## config.mk

```make
export PLATFORM = asap7
export DESIGN_NAME = alu_mul_seq
export DESIGN_NICKNAME = d
export VERILOG_FILES = /design/src/rtl/alu_mul_seq_pkg.sv /design/src/rtl/alu_mul_seq.sv
export SDC_FILE = /design/constraint.sdc
export NUM_CORES = 1
export LEC_CHECK = 0
export ABC_CLOCK_PERIOD_IN_PS = 1700
export BUFFER_PORTS_ARGS = -buffer_cell BUFx2_ASAP7_75t_R
export CORE_MARGIN = 2
export CORE_UTILIZATION = 59
export CORNER = WC
export CTS_BUF_LIST = BUFx16f_ASAP7_75t_R
export CTS_CLUSTER_DIAMETER = 40
export DETAILED_ROUTE_END_ITERATION = 8
export GPL_TIMING_DRIVEN = 1
export PLACE_DENSITY_LB_ADDON = 0.1
export SYNTH_ARGS = -nofsm -noshare
export SYNTH_HDL_FRONTEND = slang
export SYNTH_SLANG_ARGS = --single-unit
export TNS_END_PERCENT = 100
```

## constraint.sdc

```tcl
# times in ps, capacitances in fF
create_clock -name clk -period 1700 [get_ports clk]
set_input_delay 255 -clock clk [delete_from_list [all_inputs] [get_ports clk]]
set_output_delay 255 -clock clk [all_outputs]
set_load 5 [all_outputs]
```

## src/rtl/alu_mul_seq_pkg.sv

```systemverilog
// Shared definitions for the multi-cycle multiply sequencer: ALU op codes,
// FSM state encoding and iteration sizing.
package alu_mul_seq_pkg;

  localparam int unsigned W     = 32;
  localparam int unsigned ITERS = 32;
  localparam int unsigned CNT_W = 6;

  typedef enum logic [2:0] {
    OP_AND   = 3'b000,
    OP_OR    = 3'b001,
    OP_ADD   = 3'b010,
    OP_SLL   = 3'b011,
    OP_SLTIU = 3'b100,
    OP_LUI   = 3'b101,
    OP_SUB   = 3'b110,
    OP_SLT   = 3'b111
  } aluop_e;

  typedef enum logic [2:0] {
    S_IDLE = 3'd0,
    S_NEGA = 3'd1,
    S_NEGB = 3'd2,
    S_ITER = 3'd3,
    S_FIXL = 3'd4,
    S_FIXH = 3'd5,
    S_DONE = 3'd6
  } state_e;

endpackage

```

## src/rtl/alu_mul_seq.sv

```systemverilog
// Shift-add 32x32->64 multiplier that borrows the execute-stage ALU for every
// add/subtract; signed operands are handled by sign-magnitude conversion.
module alu_mul_seq
  import alu_mul_seq_pkg::*;
(
  input  logic         clk,
  input  logic         rst,
  input  logic         start,
  input  logic         sign,
  input  logic [W-1:0] a,
  input  logic [W-1:0] b,
  output logic         busy,
  output logic         done,
  output logic [W-1:0] hi,
  output logic [W-1:0] lo,
  output logic [W-1:0] alu_A,
  output logic [W-1:0] alu_B,
  output logic [2:0]   alu_ALUop,
  input  logic [W-1:0] alu_Result,
  input  logic         alu_CarryOut
);

  state_e           state;
  logic [W-1:0]     mcand;
  logic [CNT_W-1:0] cnt;
  logic             neg_res;
  logic             neg_b;
  logic             brw;

  // ALU operand steering; IDLE/DONE park the ALU on a harmless 0+0
  always_comb begin
    alu_A     = '0;
    alu_B     = '0;
    alu_ALUop = OP_ADD;
    case (state)
      S_NEGA: begin
        alu_B     = mcand;
        alu_ALUop = OP_SUB;
      end
      S_NEGB, S_FIXL: begin
        alu_B     = lo;
        alu_ALUop = OP_SUB;
      end
      S_ITER: begin
        alu_A = hi;
        alu_B = mcand;
      end
      S_FIXH: begin
        alu_A = ~hi;
        alu_B = {{(W-1){1'b0}}, brw};
      end
      default: ;
    endcase
  end

  // Sequencer and datapath registers; lo doubles as the multiplier shifter
  always_ff @(posedge clk or posedge rst) begin
    if (rst) begin
      state   <= S_IDLE;
      hi      <= '0;
      lo      <= '0;
      mcand   <= '0;
      cnt     <= '0;
      neg_res <= 1'b0;
      neg_b   <= 1'b0;
      brw     <= 1'b0;
      busy    <= 1'b0;
      done    <= 1'b0;
    end else begin
      done <= 1'b0;
      case (state)
        S_IDLE: begin
          if (start) begin
            mcand   <= a;
            lo      <= b;
            hi      <= '0;
            cnt     <= CNT_W'(ITERS);
            neg_res <= sign & (a[W-1] ^ b[W-1]);
            neg_b   <= sign & b[W-1];
            busy    <= 1'b1;
            if (sign & a[W-1])      state <= S_NEGA;
            else if (sign & b[W-1]) state <= S_NEGB;
            else                    state <= S_ITER;
          end
        end
        S_NEGA: begin
          mcand <= alu_Result;
          state <= neg_b ? S_NEGB : S_ITER;
        end
        S_NEGB: begin
          lo    <= alu_Result;
          state <= S_ITER;
        end
        S_ITER: begin
          if (lo[0]) {hi, lo} <= {alu_CarryOut, alu_Result, lo[W-1:1]};
          else       {hi, lo} <= {1'b0, hi, lo[W-1:1]};
          cnt <= cnt - CNT_W'(1);
          if (cnt == CNT_W'(1)) begin
            if (neg_res) begin
              state <= S_FIXL;
            end else begin
              state <= S_DONE;
              done  <= 1'b1;
            end
          end
        end
        S_FIXL: begin
          lo    <= alu_Result;
          brw   <= alu_CarryOut;
          state <= S_FIXH;
        end
        S_FIXH: begin
          hi    <= alu_Result;
          state <= S_DONE;
          done  <= 1'b1;
        end
        S_DONE: begin
          state <= S_IDLE;
          busy  <= 1'b0;
        end
        default: begin
          state <= S_IDLE;
          busy  <= 1'b0;
        end
      endcase
    end
  end

endmodule

```

Word-level counts from Yosys, hierarchy flattened
Index checks and enable logic that the tools add are counted.
- add/sub/neg operators: 1
- eq/ne operators: 8
- multiplexer cells: 25
- bitwise gates (word level): 6
- reductions and logical operators: 16
- operator list (kind ; count):
    $pmux W32 S3 ; 3
    $mux W32 ; 5
    $pmux W32 S2 ; 2
    $not A32 Y32 ; 1
    $pmux W3 S6 ; 1
    $reduce_and A2 Y1 ; 7
    $pmux W6 S2 ; 1
    $mux W3 ; 3
    $eq A3 B2 Y1 const B ; 2
    $eq A3 B3 Y1 const B ; 2
    $eq A6 B1 Y1 const B ; 1
    $mux W6 ; 1
    $reduce_bool A3 Y1 ; 2
    $sub A6 B1 Y6 const B ; 1
    $mux W1 ; 5
    $reduce_or A5 Y1 ; 1
    $mux W2 ; 2
    $ne A2 B2 Y1 const B ; 2
    $pmux W1 S2 ; 2
    $reduce_bool A2 Y1 ; 2
    $reduce_or A2 Y1 ; 2
    $and A1 B1 Y1 ; 3
    $eq A3 B1 Y1 const B ; 1
    $logic_not A3 Y1 ; 1
    3 further kinds ; 3
- register bits: 110
- bits of input ports: 101
- output and inout bits: 133
- word-level logic and storage cells: 66

Depth between registers and ports, before layout
Gate-level depths: netlist of the first run.
- word-level depth: 5
- mapped depth: 8
- depth with buffers taken out: 5

Least setup slack after synthesis of the first run
No wires, ideal clock.
- path type: register to output
- start point: register state[1]
- end point: output alu_A[10]
- arrival time: 376.2 ps
- required time: 1445.0 ps
- slack: 1068.8 ps
- cell stages (with the launch flop): 6
- buffers on the path: 2
- cell sequence: DFFASRHQNx1 INVx1 AND3x4 BUFx3 BUFx2 AO21x1
- longest elaborated chain between the ends: 2
- elaborated cells on any way between the ends: 3
- those cells by class: 2 x eq/ne; 1 x mux
- ends and longest elaborated chain (item ; RTL line ; RTL):
    from (decl) ; alu_mul_seq.sv:23 ; state_e state;
    from (signal assigned) ; alu_mul_seq.sv:88 ; state <= neg_b ? S_NEGB : S_ITER;
    $eq A3 B3 Y1 or $eq A3 B2 Y1 (tied branches) ; alu_mul_seq.sv:35 ; case (state)
    $pmux W32 S2 * ; alu_mul_seq.sv:35 ;
    to (decl) ; alu_mul_seq.sv:16 ; output logic [W-1:0] alu_A,
Every way passes the cells marked *; elsewhere a longest branch is shown, timed or not.

Worst setup path after layout of the first run
- start point: register state[2]
- end point: output alu_B[2]
- longest elaborated chain between the ends: 3
- elaborated cells on any way between the ends: 8
- those cells by class: 5 x eq/ne; 1 x mux; 2 x reduce/logical
- ends and longest elaborated chain (item ; RTL line ; RTL):
    $eq A3 B3 Y1, or another cell as far along ; alu_mul_seq.sv:35 ;
    $reduce_or A2 Y1 (no line) ; n/a ;
    $pmux W32 S3 * ; alu_mul_seq.sv:35 ;
    to (decl) ; alu_mul_seq.sv:17 ; output logic [W-1:0] alu_B,
Marked as above.

==> results.rst, run 1 <==
.. list-table::
   :header-rows: 1

   * - Metric
     - Value
   * - Result of the run
     - completed
   * - Per-instance average area after synthesis
     - 0.140 um2
   * - Proportion of synthesized chip area in sequential cells
     - 38.8%
   * - Iter 0 DRT Violations
     - 433
   * - Setup TNS
     - 0 ps
   * - Filler cells
     - 1,052
   * - Worst setup slack before clock tree synthesis
     - 731 ps
   * - Critical Setup Path Class
     - reg -> out
   * - Vias/cell
     - 7.82
   * - Final count of hold timing violations
     - 0
   * - DR DRC count
     - 0
   * - Portion of synthesized cell area occupied by the leading cell type
     - 38.8%
   * - Maximum resistive drop on vdd
     - 0.00108 V
   * - Routed wire length
     - 3090 um
   * - Unrepaired setup endpoints after global routing
     - no
   * - Initial standard-cell utilization of the core
     - 60.7%
   * - Power density relative to cell area
     - 3970 mW/mm2
   * - Number of buffers on the longest clock path
     - 2
   * - Clock Root Buffer
     - BUFx16f
   * - Min Clock Period, post-route
     - 1054 ps
   * - Detail-routed net length per standard cell
     - 2.66 um
   * - Buffers added on ports
     - 231
   * - Worst Setup End Kind
     - output pin
   * - Portion of the clock cycle consumed by the worst path in the final layout
     - 62.0%
   * - CP Data Required Time
     - 1445 ps
   * - Number of max-capacitance violations reported
     - 0
   * - Clock tree from TritonCTS
     - done
   * - Signed area change from the synthesized netlist to the final layout
     - 20.4%
   * - Library cell with the largest summed area after synthesis
     - DFFASRHQNx1
   * - Hold crit path type
     - reg -> reg
   * - Post-route ant nets
     - 0
   * - Later-pin clock latency in the skew report
     - 69 ps
   * - Overall Global Routing Usage
     - 11.7%
   * - Dominant synthesized flop cell
     - DFFASRHQNx1
   * - Register clock-pin slew on the reported worst setup and hold paths
     - 18 ps
   * - Cell count after synthesis
     - 768
   * - Peak fanout along the critical path
     - 35
   * - Final worst slack
     - 646 ps
   * - Global-route wire length before repair
     - 4540 um
   * - Net count of the finished layout
     - 1,160
   * - Setup violation total in the final timing report
     - 0
   * - Number of global-route vias before repair
     - 7,897
   * - Pwr Total
     - 0.000514 W
   * - Die span in x
     - 17.5 um
   * - Routability congestion estimate from global placement
     - 0.604
   * - Fraction of layout cells with a size suffix above 1
     - 47.5%
   * - Ant. Diodes
     - 0
   * - First-pass detailed-route iteration total
     - 4
   * - Top cells by area in the synthesized netlist
     - DFFASRHQNx1, OA22x2, AO21x1
   * - Via count
     - 9,083
   * - Clock Sink Count
     - 110
   * - Number of storage elements in the synthesis netlist
     - 110
   * - Hold buffers post-CTS
     - 0
   * - Combined area of all synthesized cells
     - 107 um2
   * - CP arrival
     - 799 ps
   * - TritonCTS Buffers
     - 9
   * - Post-cts resize count
     - 0
   * - Worst Skew
     - 6.31 ps
   * - Io pins
     - 234
   * - Post-CTS setup repair buffer count
     - 0
   * - Number of slew-limit violations in the final report
     - 0
   * - Leakage power figure
     - 1290 nW
   * - Worst-case hold slack
     - 85.4 ps
   * - Slew @ Worst Pin
     - 270 ps
   * - Y dimension of the die
     - 17.5 um
   * - Leading cell type by number of instances after synthesis
     - DFFASRHQNx1
   * - Pin count of the biggest net entering global routing
     - 69
   * - Commonest cells in the netlist
     - DFFASRHQNx1, INVx1, AO21x1
   * - Synth cell types
     - 37
   * - HPWL after detailed placement
     - 2320 um
   * - CORE AREA
     - 177 um2
   * - Post-route core utilization
     - 73.1%
   * - Overall die area
     - 306 um2
   * - Proportion of synthesized flip-flops having asynchronous set or reset
     - 100%
   * - Headroom to the max-slew limit
     - 15.6%
   * - Timing-limited maximum frequency
     - 0.949 GHz
   * - Total global routing overflow
     - 0
   * - Depth of the CTS H-tree
     - 3
   * - Startpoint type of the worst setup path
     - register
   * - Yosys warnings
     - 1
   * - Row cnt
     - 49
## critical path: stages (launching register included)
cell and delay [ps]:
DFFASRHQNx1 179, INVx3 117, AND2x2 76, OAI21x1 110, BUFx2 136, OAI22x1 40, BUFx2 54
## power breakdown
group / internal (W) / switching, W / total (W)
clock: 0.0000293 / 0.0000226 / 0.0000520
combinational: 0.000141 / 0.000185 / 0.000327
sequential: 0.000106 / 0.0000280 / 0.000135
## logic make-up (layout without fill, tap and decap cells)
| group | count (synthesis) | count (layout) | share of synthesized area, % |
|---|---|---|---|
| xor+xnor | 1 | 1 | 0.149 |
| compound gates | 313 | 313 | 36.0 |
| other cells | 2 | 112 | 0.0814 |
| buf+inv | 171 | 357 | 10.4 |
| flops | 110 | 110 | 38.8 |
| simple gates | 171 | 171 | 14.6 |
## through the flow
stage,area (um2),instances
after detailed placement,126,1146
final,129,1162
after CTS,129,1162
after global routing,129,1162
after global placement,126,1146
after floorplan,112,878
## cells in the final DEF, fill, tap and decap left out, types with 2 or more instances in the layout
cell         count
NAND2x1         62
INVx4            3
INVx1           97
TIEHIx1        111
AO32x1           3
NOR2x1          15
AND3x1           8
OA211x2         22
OAI22x1         31
OAI21x1          5
NOR3x1           2
OR3x1            4
AO222x2         32
INVx2            3
AO221x1         11
BUFx2          241
DFFASRHQNx1    110
BUFx16f          9
AND3x4           2
AOI21x1         22
OA22x2          63
OA21x2          49
BUFx3            2
AO21x1          72
INVx3            2
AND4x1           2
AND2x2          71
## registers in the layout, indices dropped and copies added (netlist names)
signal,count
lo,32
cnt,6
neg_b,1
hi,32
neg_res,1
brw,1
busy,1
mcand,32
state,3
done,1
## path summary, 6_finish.rpt
kind	start	to	slack, ps	cells past startpoint
max in group asynchronous	rst	lo[19]$_DFFE_PP0P_	1239	3
min reg2reg	neg_b$_DFFE_PP0P_	neg_b$_DFFE_PP0P_	85	1
min in group asynchronous	rst	mcand[14]$_DFFE_PP0P_	239	2
min	neg_b$_DFFE_PP0P_	neg_b$_DFFE_PP0P_	85	1
max reg2reg	state[2]$_DFFE_PP0P_	lo[18]$_DFFE_PP0P_	954	5
max	state[2]$_DFFE_PP0P_	alu_B[2]	646	6
## area by class of cell
| type | instances | area (um2) | share of cell area [%] |
|---|---|---|---|
| tie | 112 | 4.90 | 3.78 |
| sequential | 110 | 41.7 | 32.2 |
| multi-input combinational | 485 | 54.5 | 42.1 |
| clock buffer | 9 | 2.89 | 2.23 |
| tap | 98 | 2.86 | 2.21 |
| inverter | 98 | 4.42 | 3.41 |
| clock inverter | 7 | 0.408 | 0.315 |
| timing repair buffer | 243 | 17.7 | 13.7 |
## routing by layer
metal	track usage (%)	part of all wire, %	wire, um	vias up
M7	0	0	0	-
M2	24.9	31	951	4898
M4	3.75	14	422	154
M5	5.13	7.2	221	4
M3	23.8	48	1490	846
M1	-	-	-	3181
M6	0	0.065	2	0
Power figures use the tool's default switching activity.
==> run 2, diff against run 1 <==
--- a/config.mk
+++ b/config.mk
@@ -5,10 +5,10 @@
 export SDC_FILE = /design/constraint.sdc
 export NUM_CORES = 1
 export LEC_CHECK = 0
-export ABC_CLOCK_PERIOD_IN_PS = 1700
+export ABC_CLOCK_PERIOD_IN_PS = 1050
 export BUFFER_PORTS_ARGS = -buffer_cell BUFx2_ASAP7_75t_R
 export CORE_MARGIN = 2
-export CORE_UTILIZATION = 59
+export CORE_UTILIZATION = 54
 export CORNER = WC
 export CTS_BUF_LIST = BUFx16f_ASAP7_75t_R
 export CTS_CLUSTER_DIAMETER = 40
==> constraint.sdc (replaced) <==
# times in ps, capacitances in fF
create_clock -name clk -period 1050 [get_ports clk]
set_input_delay 157.5 -clock clk [delete_from_list [all_inputs] [get_ports clk]]
set_output_delay 157.5 -clock clk [all_outputs]
set_load 5 [all_outputs]
==> run 2 against run 1 <==
Hold slack lost 1.1 ps. Critical endpoint is now alu_B[17]. Largest cell class unchanged. First-iteration DRC count shrank 43%. Non-clock buffer count grew 3.
==> results.rst, run 2 (synthesized netlist as in run 1, its figures left out) <==
.. list-table::
   :header-rows: 1

   * - Metric
     - Value
   * - Result of the run
     - completed
   * - Hold crit path type
     - reg -> reg
   * - Slew @ Worst Pin
     - 242 ps
   * - Most frequent cells in the layout
     - BUFx2, TIEHIx1, DFFASRHQNx1
   * - Iter 0 DRT Violations
     - 246
   * - Post-route ant nets
     - 0
   * - Buffers added on ports
     - 231
   * - Setup violation total in the final timing report
     - 0
   * - Row cnt
     - 51
   * - Length in cells of the worst reg-to-reg path
     - 6
   * - Setup TNS
     - 0 ps
   * - CORE AREA
     - 193 um2
   * - Startpoint type of the worst setup path
     - register
   * - Cell-by-cell trace of the critical path
     - INVx3 > BUFx2 > AND2x2 > OAI21x1 > BUFx2 > OAI22x1 > BUFx2
   * - Clock Sink Count
     - 110
   * - TritonCTS Buffers
     - 9
   * - Routability congestion estimate from global placement
     - 0.595
   * - Origin of the worst min-delay path
     - busy$_DFFE_PP0P_
   * - Stage delay of the slowest cell on the critical path
     - 178 ps
   * - Worst Skew
     - 5.55 ps
   * - DR DRC count
     - 0
   * - Number of buffers on the longest clock path
     - 2
   * - Setup crit start
     - state[2]$_DFFE_PP0P_
   * - Routed wire length
     - 3120 um
   * - Total global routing overflow
     - 0
   * - Power density relative to cell area
     - 6430 mW/mm2
   * - Signed area change from the synthesized netlist to the final layout
     - 20.7%
   * - Via count
     - 9,177
   * - Pwr Total
     - 0.000834 W
   * - Io pins
     - 234
   * - Number of slew-limit violations in the final report
     - 0
   * - Post-cts resize count
     - 0
   * - Portion of the clock cycle consumed by the worst path in the final layout
     - 79.3%
   * - Detail-routed net length per standard cell
     - 2.68 um
   * - Top flop regs
     - hi: 32 flops, lo: 32 flops, mcand: 32 flops
   * - Overall Global Routing Usage
     - 11.1%
   * - Hold buffers post-CTS
     - 0
   * - Fraction of layout cells with a size suffix above 1
     - 47.7%
   * - Most common library cell in the layout ignoring fill and taps
     - BUFx2
   * - Min Clock Period, post-route
     - 833 ps
   * - Critical Setup Path Class
     - reg -> out
   * - Final count of hold timing violations
     - 0
   * - Unrepaired setup endpoints after global routing
     - no
   * - Leakage power figure
     - 1300 nW
   * - Worst Setup End Kind
     - output pin
   * - Headroom to the max-slew limit
     - 24.3%
   * - Y dimension of the die
     - 18.1 um
   * - HPWL after detailed placement
     - 2260 um
   * - Peak fanout along the critical path
     - 34
   * - Maximum resistive drop on vdd
     - 0.00174 V
   * - Timing-limited maximum frequency
     - 1.20 GHz
   * - Pin count of the biggest net entering global routing
     - 74
   * - CP Data Required Time
     - 893 ps
   * - Clock Root Buffer
     - BUFx16f
   * - Overall die area
     - 328 um2
   * - Later-pin clock latency in the skew report
     - 68 ps
   * - Vias/cell
     - 7.87
   * - Library cell contributing the largest single delay on the critical path
     - DFFASRHQNx1
   * - End of the worst register-to-register path
     - lo[17]$_DFFE_PP0P_
   * - Die span in x
     - 18.1 um
   * - Global-route wire length before repair
     - 4640 um
   * - First-pass detailed-route iteration total
     - 4
   * - Register clock-pin slew on the reported worst setup and hold paths
     - 19 ps
   * - Worst-case hold slack
     - 84.3 ps
   * - CP arrival
     - 675 ps
   * - Reg2reg start
     - state[2]$_DFFE_PP0P_
   * - Number of global-route vias before repair
     - 8,066
   * - Clock tree from TritonCTS
     - done
   * - Post-CTS setup repair buffer count
     - 0
   * - Net count of the finished layout
     - 1,163
   * - Ant. Diodes
     - 0
   * - CP dominant cell by count
     - BUFx2
   * - Reg-to-reg slack, setup
     - 344 ps
   * - End point of the critical path
     - alu_B[17]
   * - Initial standard-cell utilization of the core
     - 55.6%
   * - Depth of the CTS H-tree
     - 3
   * - Number of max-capacitance violations reported
     - 0
run 2: cell types whose count changed in the layout (fill, tap and decap cells not counted):
cell   change
INVx4      -1
BUFx3      +1
INVx2      +1
BUFx2      +1
INVx1      -3
BUFx5      +1
run 2: where the power goes:
part / switching [W] / internal (W) / total [W]
combinational: 0.000303 / 0.000229 / 0.000532
clock: 0.0000356 / 0.0000468 / 0.0000825
sequential: 0.0000464 / 0.000172 / 0.000219
total: 0.000385 / 0.000447 / 0.000834
run 2: metal layers:
metal / wire length [um] / share of wire (%) / GRT usage, %
M3: 1370 / 44 / 20.3
M7: 0 / 0 / 0
M4: 482 / 15 / 5.45
M6: 0 / 0 / 0
M2: 1080 / 34 / 25.2
M5: 196 / 6.3 / 4.11
run 2: worst max-delay path: cells and delay by family (launching register included):
family | cells | cell delay, ps
AOI/OAI and AO/OA | 2 | 62
buffers and inverters | 4 | 278
DFF | 1 | 178
and+or+nand+nor | 1 | 78
run 2: per-stage QoR:
step                      setup slack (ps)  utilization [%]  instance area, um2  cells
after CTS                              218             67.1                 130   1166
final                                  217             67.1                 130   1166
after global routing                   188             67.1                 130   1166
after floorplan                        374                -                 112    878
after global placement                 306             65.5                 127   1153
after detailed placement               294             65.5                 127   1153
run 2: layout make-up:
class                           count  area, um2
Sequential cell                   110       41.7
Clock inverter                      4      0.233
Tap cell                          102       2.97
Inverter                           98       4.43
Fill cell                        1110       63.6
Multi-Input combinational cell    485       54.5
Timing Repair Buffer              246       18.0
Tie cell                          112       4.90
Clock buffer                        9       2.89
run 2: worst min-delay path by stage:
stage,to,cells after the start,slack [ps]
6_report,busy$_DFFE_PP0P_,1,84
4_1_cts,busy$_DFFE_PP0P_,1,84
5_1_grt,busy$_DFFE_PP0P_,1,88
2_1_floorplan,neg_b$_DFFE_PP0P_,1,80
3_3_place_gp,busy$_DFFE_PP0P_,1,84
3_5_place_dp,busy$_DFFE_PP0P_,1,84
==> run 3, diff against run 2 <==
--- a/config.mk
+++ b/config.mk
@@ -5,10 +5,10 @@
 export SDC_FILE = /design/constraint.sdc
 export NUM_CORES = 1
 export LEC_CHECK = 0
-export ABC_CLOCK_PERIOD_IN_PS = 1050
+export ABC_CLOCK_PERIOD_IN_PS = 675
 export BUFFER_PORTS_ARGS = -buffer_cell BUFx2_ASAP7_75t_R
 export CORE_MARGIN = 2
-export CORE_UTILIZATION = 54
+export CORE_UTILIZATION = 49
 export CORNER = WC
 export CTS_BUF_LIST = BUFx16f_ASAP7_75t_R
 export CTS_CLUSTER_DIAMETER = 40
==> constraint.sdc (replaced) <==
# times in ps, capacitances in fF
create_clock -name clk -period 675 [get_ports clk]
set_input_delay 101.25 -clock clk [delete_from_list [all_inputs] [get_ports clk]]
set_output_delay 101.25 -clock clk [all_outputs]
set_load 5 [all_outputs]
==> run 3 against run 2 <==
Sequential power up 53%. Sequential share of layout area decreased by 0.31 points. Die area grew 7.9%. Cell count is 1.5% higher. Global-route usage down 0.62 points. Clock power increased by 60%. First-iteration DRC count grew 15%.
==> results.rst, run 3 (synthesized netlist as in run 1, its figures left out) <==
.. list-table::
   :header-rows: 1

   * - Metric
     - Value
   * - Y dimension of the die
     - 18.8 um
   * - Net count of the finished layout
     - 1,173
   * - Result of the run
     - completed
   * - Row cnt
     - 54
   * - Maximum resistive drop on vdd
     - 0.00291 V
   * - Initial standard-cell utilization of the core
     - 50.0%
   * - Worst Skew
     - 5.58 ps
   * - Timing-limited maximum frequency
     - 1.57 GHz
   * - CP Data Required Time
     - 574 ps
   * - Final cell area excluding filler cells
     - 131 um2
   * - Global-route wire length before repair
     - 4750 um
   * - Most common library cell in the layout ignoring fill and taps
     - BUFx2
   * - Setup TNS
     - 0 ps
   * - Detail-routed net length per standard cell
     - 2.74 um
   * - Iter 0 DRT Violations
     - 282
   * - Number of buffers on the longest clock path
     - 2
   * - Total global routing overflow
     - 0
   * - Headroom to the max-slew limit
     - 24.4%
   * - Combinational group share of total power
     - 64.2%
   * - Critical Setup Path Class
     - reg -> out
   * - Net switching fraction of the power
     - 46.3%
   * - Post-route core utilization
     - 60.9%
   * - Register clock-pin slew on the reported worst setup and hold paths
     - 18 ps
   * - Power density relative to cell area
     - 9980 mW/mm2
   * - Unrepaired setup endpoints after global routing
     - no
   * - Fraction of layout cells with a size suffix above 1
     - 48.3%
   * - Pin count of the biggest net entering global routing
     - 65
   * - Clock Root Buffer
     - BUFx16f
   * - Internal Pwr Total
     - 0.000701 W
   * - Leakage power figure
     - 1320 nW
   * - Overall die area
     - 354 um2
   * - Share of power burned in registers
     - 25.7%
   * - Placed Instance Area
     - 128 um2
   * - Depth of the CTS H-tree
     - 3
   * - Buffers added on ports
     - 231
   * - Routability congestion estimate from global placement
     - 0.575
   * - Filler cells
     - 1,265
   * - CORE AREA
     - 215 um2
   * - Setup violation total in the final timing report
     - 0
   * - Signed area change from the synthesized netlist to the final layout
     - 21.8%
   * - Clk pwr share
     - 10.1%
   * - Slew @ Worst Pin
     - 242 ps
   * - Ant. Diodes
     - 0
   * - Startpoint type of the worst setup path
     - register
   * - TritonCTS Buffers
     - 9
   * - Routed wire length
     - 3240 um
   * - CP arrival
     - 536 ps
   * - Io pins
     - 234
   * - Clock Sink Count
     - 110
   * - Most frequent cells in the layout
     - BUFx2, TIEHIx1, DFFASRHQNx1
   * - Worst setup slack before clock tree synthesis
     - 110 ps
   * - DR DRC count
     - 0
   * - Switching power summed over all nets
     - 0.000605 W
   * - Final count of hold timing violations
     - 0
   * - Hold buffers post-CTS
     - 0
   * - Worst Setup End Kind
     - output pin
   * - HPWL after detailed placement
     - 2360 um
   * - Top flop regs
     - hi: 32 flops, lo: 32 flops, mcand: 32 flops
   * - Number of global-route vias before repair
     - 7,897
   * - Hold crit path type
     - in -> reg
   * - Die span in x
     - 18.8 um
   * - Number of max-capacitance violations reported
     - 0
   * - First-pass detailed-route iteration total
     - 4
   * - Final worst slack
     - 38.0 ps
   * - Post-cts resize count
     - 0
   * - Later-pin clock latency in the skew report
     - 67 ps
   * - Clock tree from TritonCTS
     - done
   * - Post-CTS setup repair buffer count
     - 0
   * - Post-route ant nets
     - 0
   * - Min Clock Period, post-route
     - 637 ps
   * - Peak fanout along the critical path
     - 11
   * - Vias/cell
     - 7.78
   * - Via count
     - 9,217
   * - Number of slew-limit violations in the final report
     - 0
   * - Portion of the clock cycle consumed by the worst path in the final layout
     - 94.4%
   * - Overall Global Routing Usage
     - 10.5%
-- run 3: cell count changes in the layout (fill, tap and decap cells not counted), sizes merged --
cell / previous run / this run
BUF: 255 / 265
INV: 102 / 104
-- run 3: critical path, stage by stage, from the launching register on --
cell	delay, ps
DFFASRHQNx1	145
INVx3	31
AND2x2	48
OAI21x1	80
BUFx3	77
OAI22x1	26
BUFx2	53
-- run 3: final timing paths --
kind                                      start                    to  slack (ps)  depth (start not counted)
setup / recovery           state[2]$_DFFE_PP0P_             alu_B[11]          38                          6
hold / removal                    alu_Result[2]  mcand[2]$_DFFE_PP0P_          78                          2
setup reg to reg           state[2]$_DFFE_PP0P_     hi[1]$_DFFE_PP0P_          84                          3
hold reg to reg            mcand[0]$_DFFE_PP0P_  mcand[0]$_DFFE_PP0P_          87                          1
max in group asynchronous                   rst     lo[7]$_DFFE_PP0P_         401                          3
min in group asynchronous                   rst     lo[6]$_DFFE_PP0P_          92                          2
-- run 3: cell type report --
type                            count  area, um2  area share [%]
Multi-Input combinational cell    485       54.5            41.6
Sequential cell                   110       41.7            31.8
Timing Repair Buffer              256       19.0            14.5
Tie cell                          112       4.90            3.74
Inverter                           98       4.43            3.38
Tap cell                          108       3.15            2.40
Clock buffer                        9       2.89            2.20
Clock inverter                      6      0.394           0.301
-- run 3: through the flow --
step                hold slack, ps  instances  power, W
floorplan                     79.5        878  0.000998
global placement              86.6       1169   0.00117
detailed placement            87.2       1169   0.00118
CTS                           74.1       1184   0.00131
global route                  73.7       1184   0.00135
finish                        77.7       1184   0.00131
-- run 3: metal layers --
metal / vias up / wire [um] / global-route usage (%)
M1: 3207 / - / -
M3: 773 / 1460 / 19.4
M2: 5085 / 1200 / 24.2
M7: - / 0 / 0
M4: 150 / 417 / 4.30
M5: 2 / 173 / 3.89
M6: 0 / 0 / 0
-- run 3: power by group through the flow --
stage                     combinational (W)  clock, W  sequential (W)
after floorplan                    0.000671         0        0.000327
after global placement             0.000836         0        0.000338
after detailed placement           0.000841         0        0.000337
after CTS                          0.000842  0.000132        0.000336
after global routing               0.000871  0.000137        0.000341
final                              0.000839  0.000132        0.000336
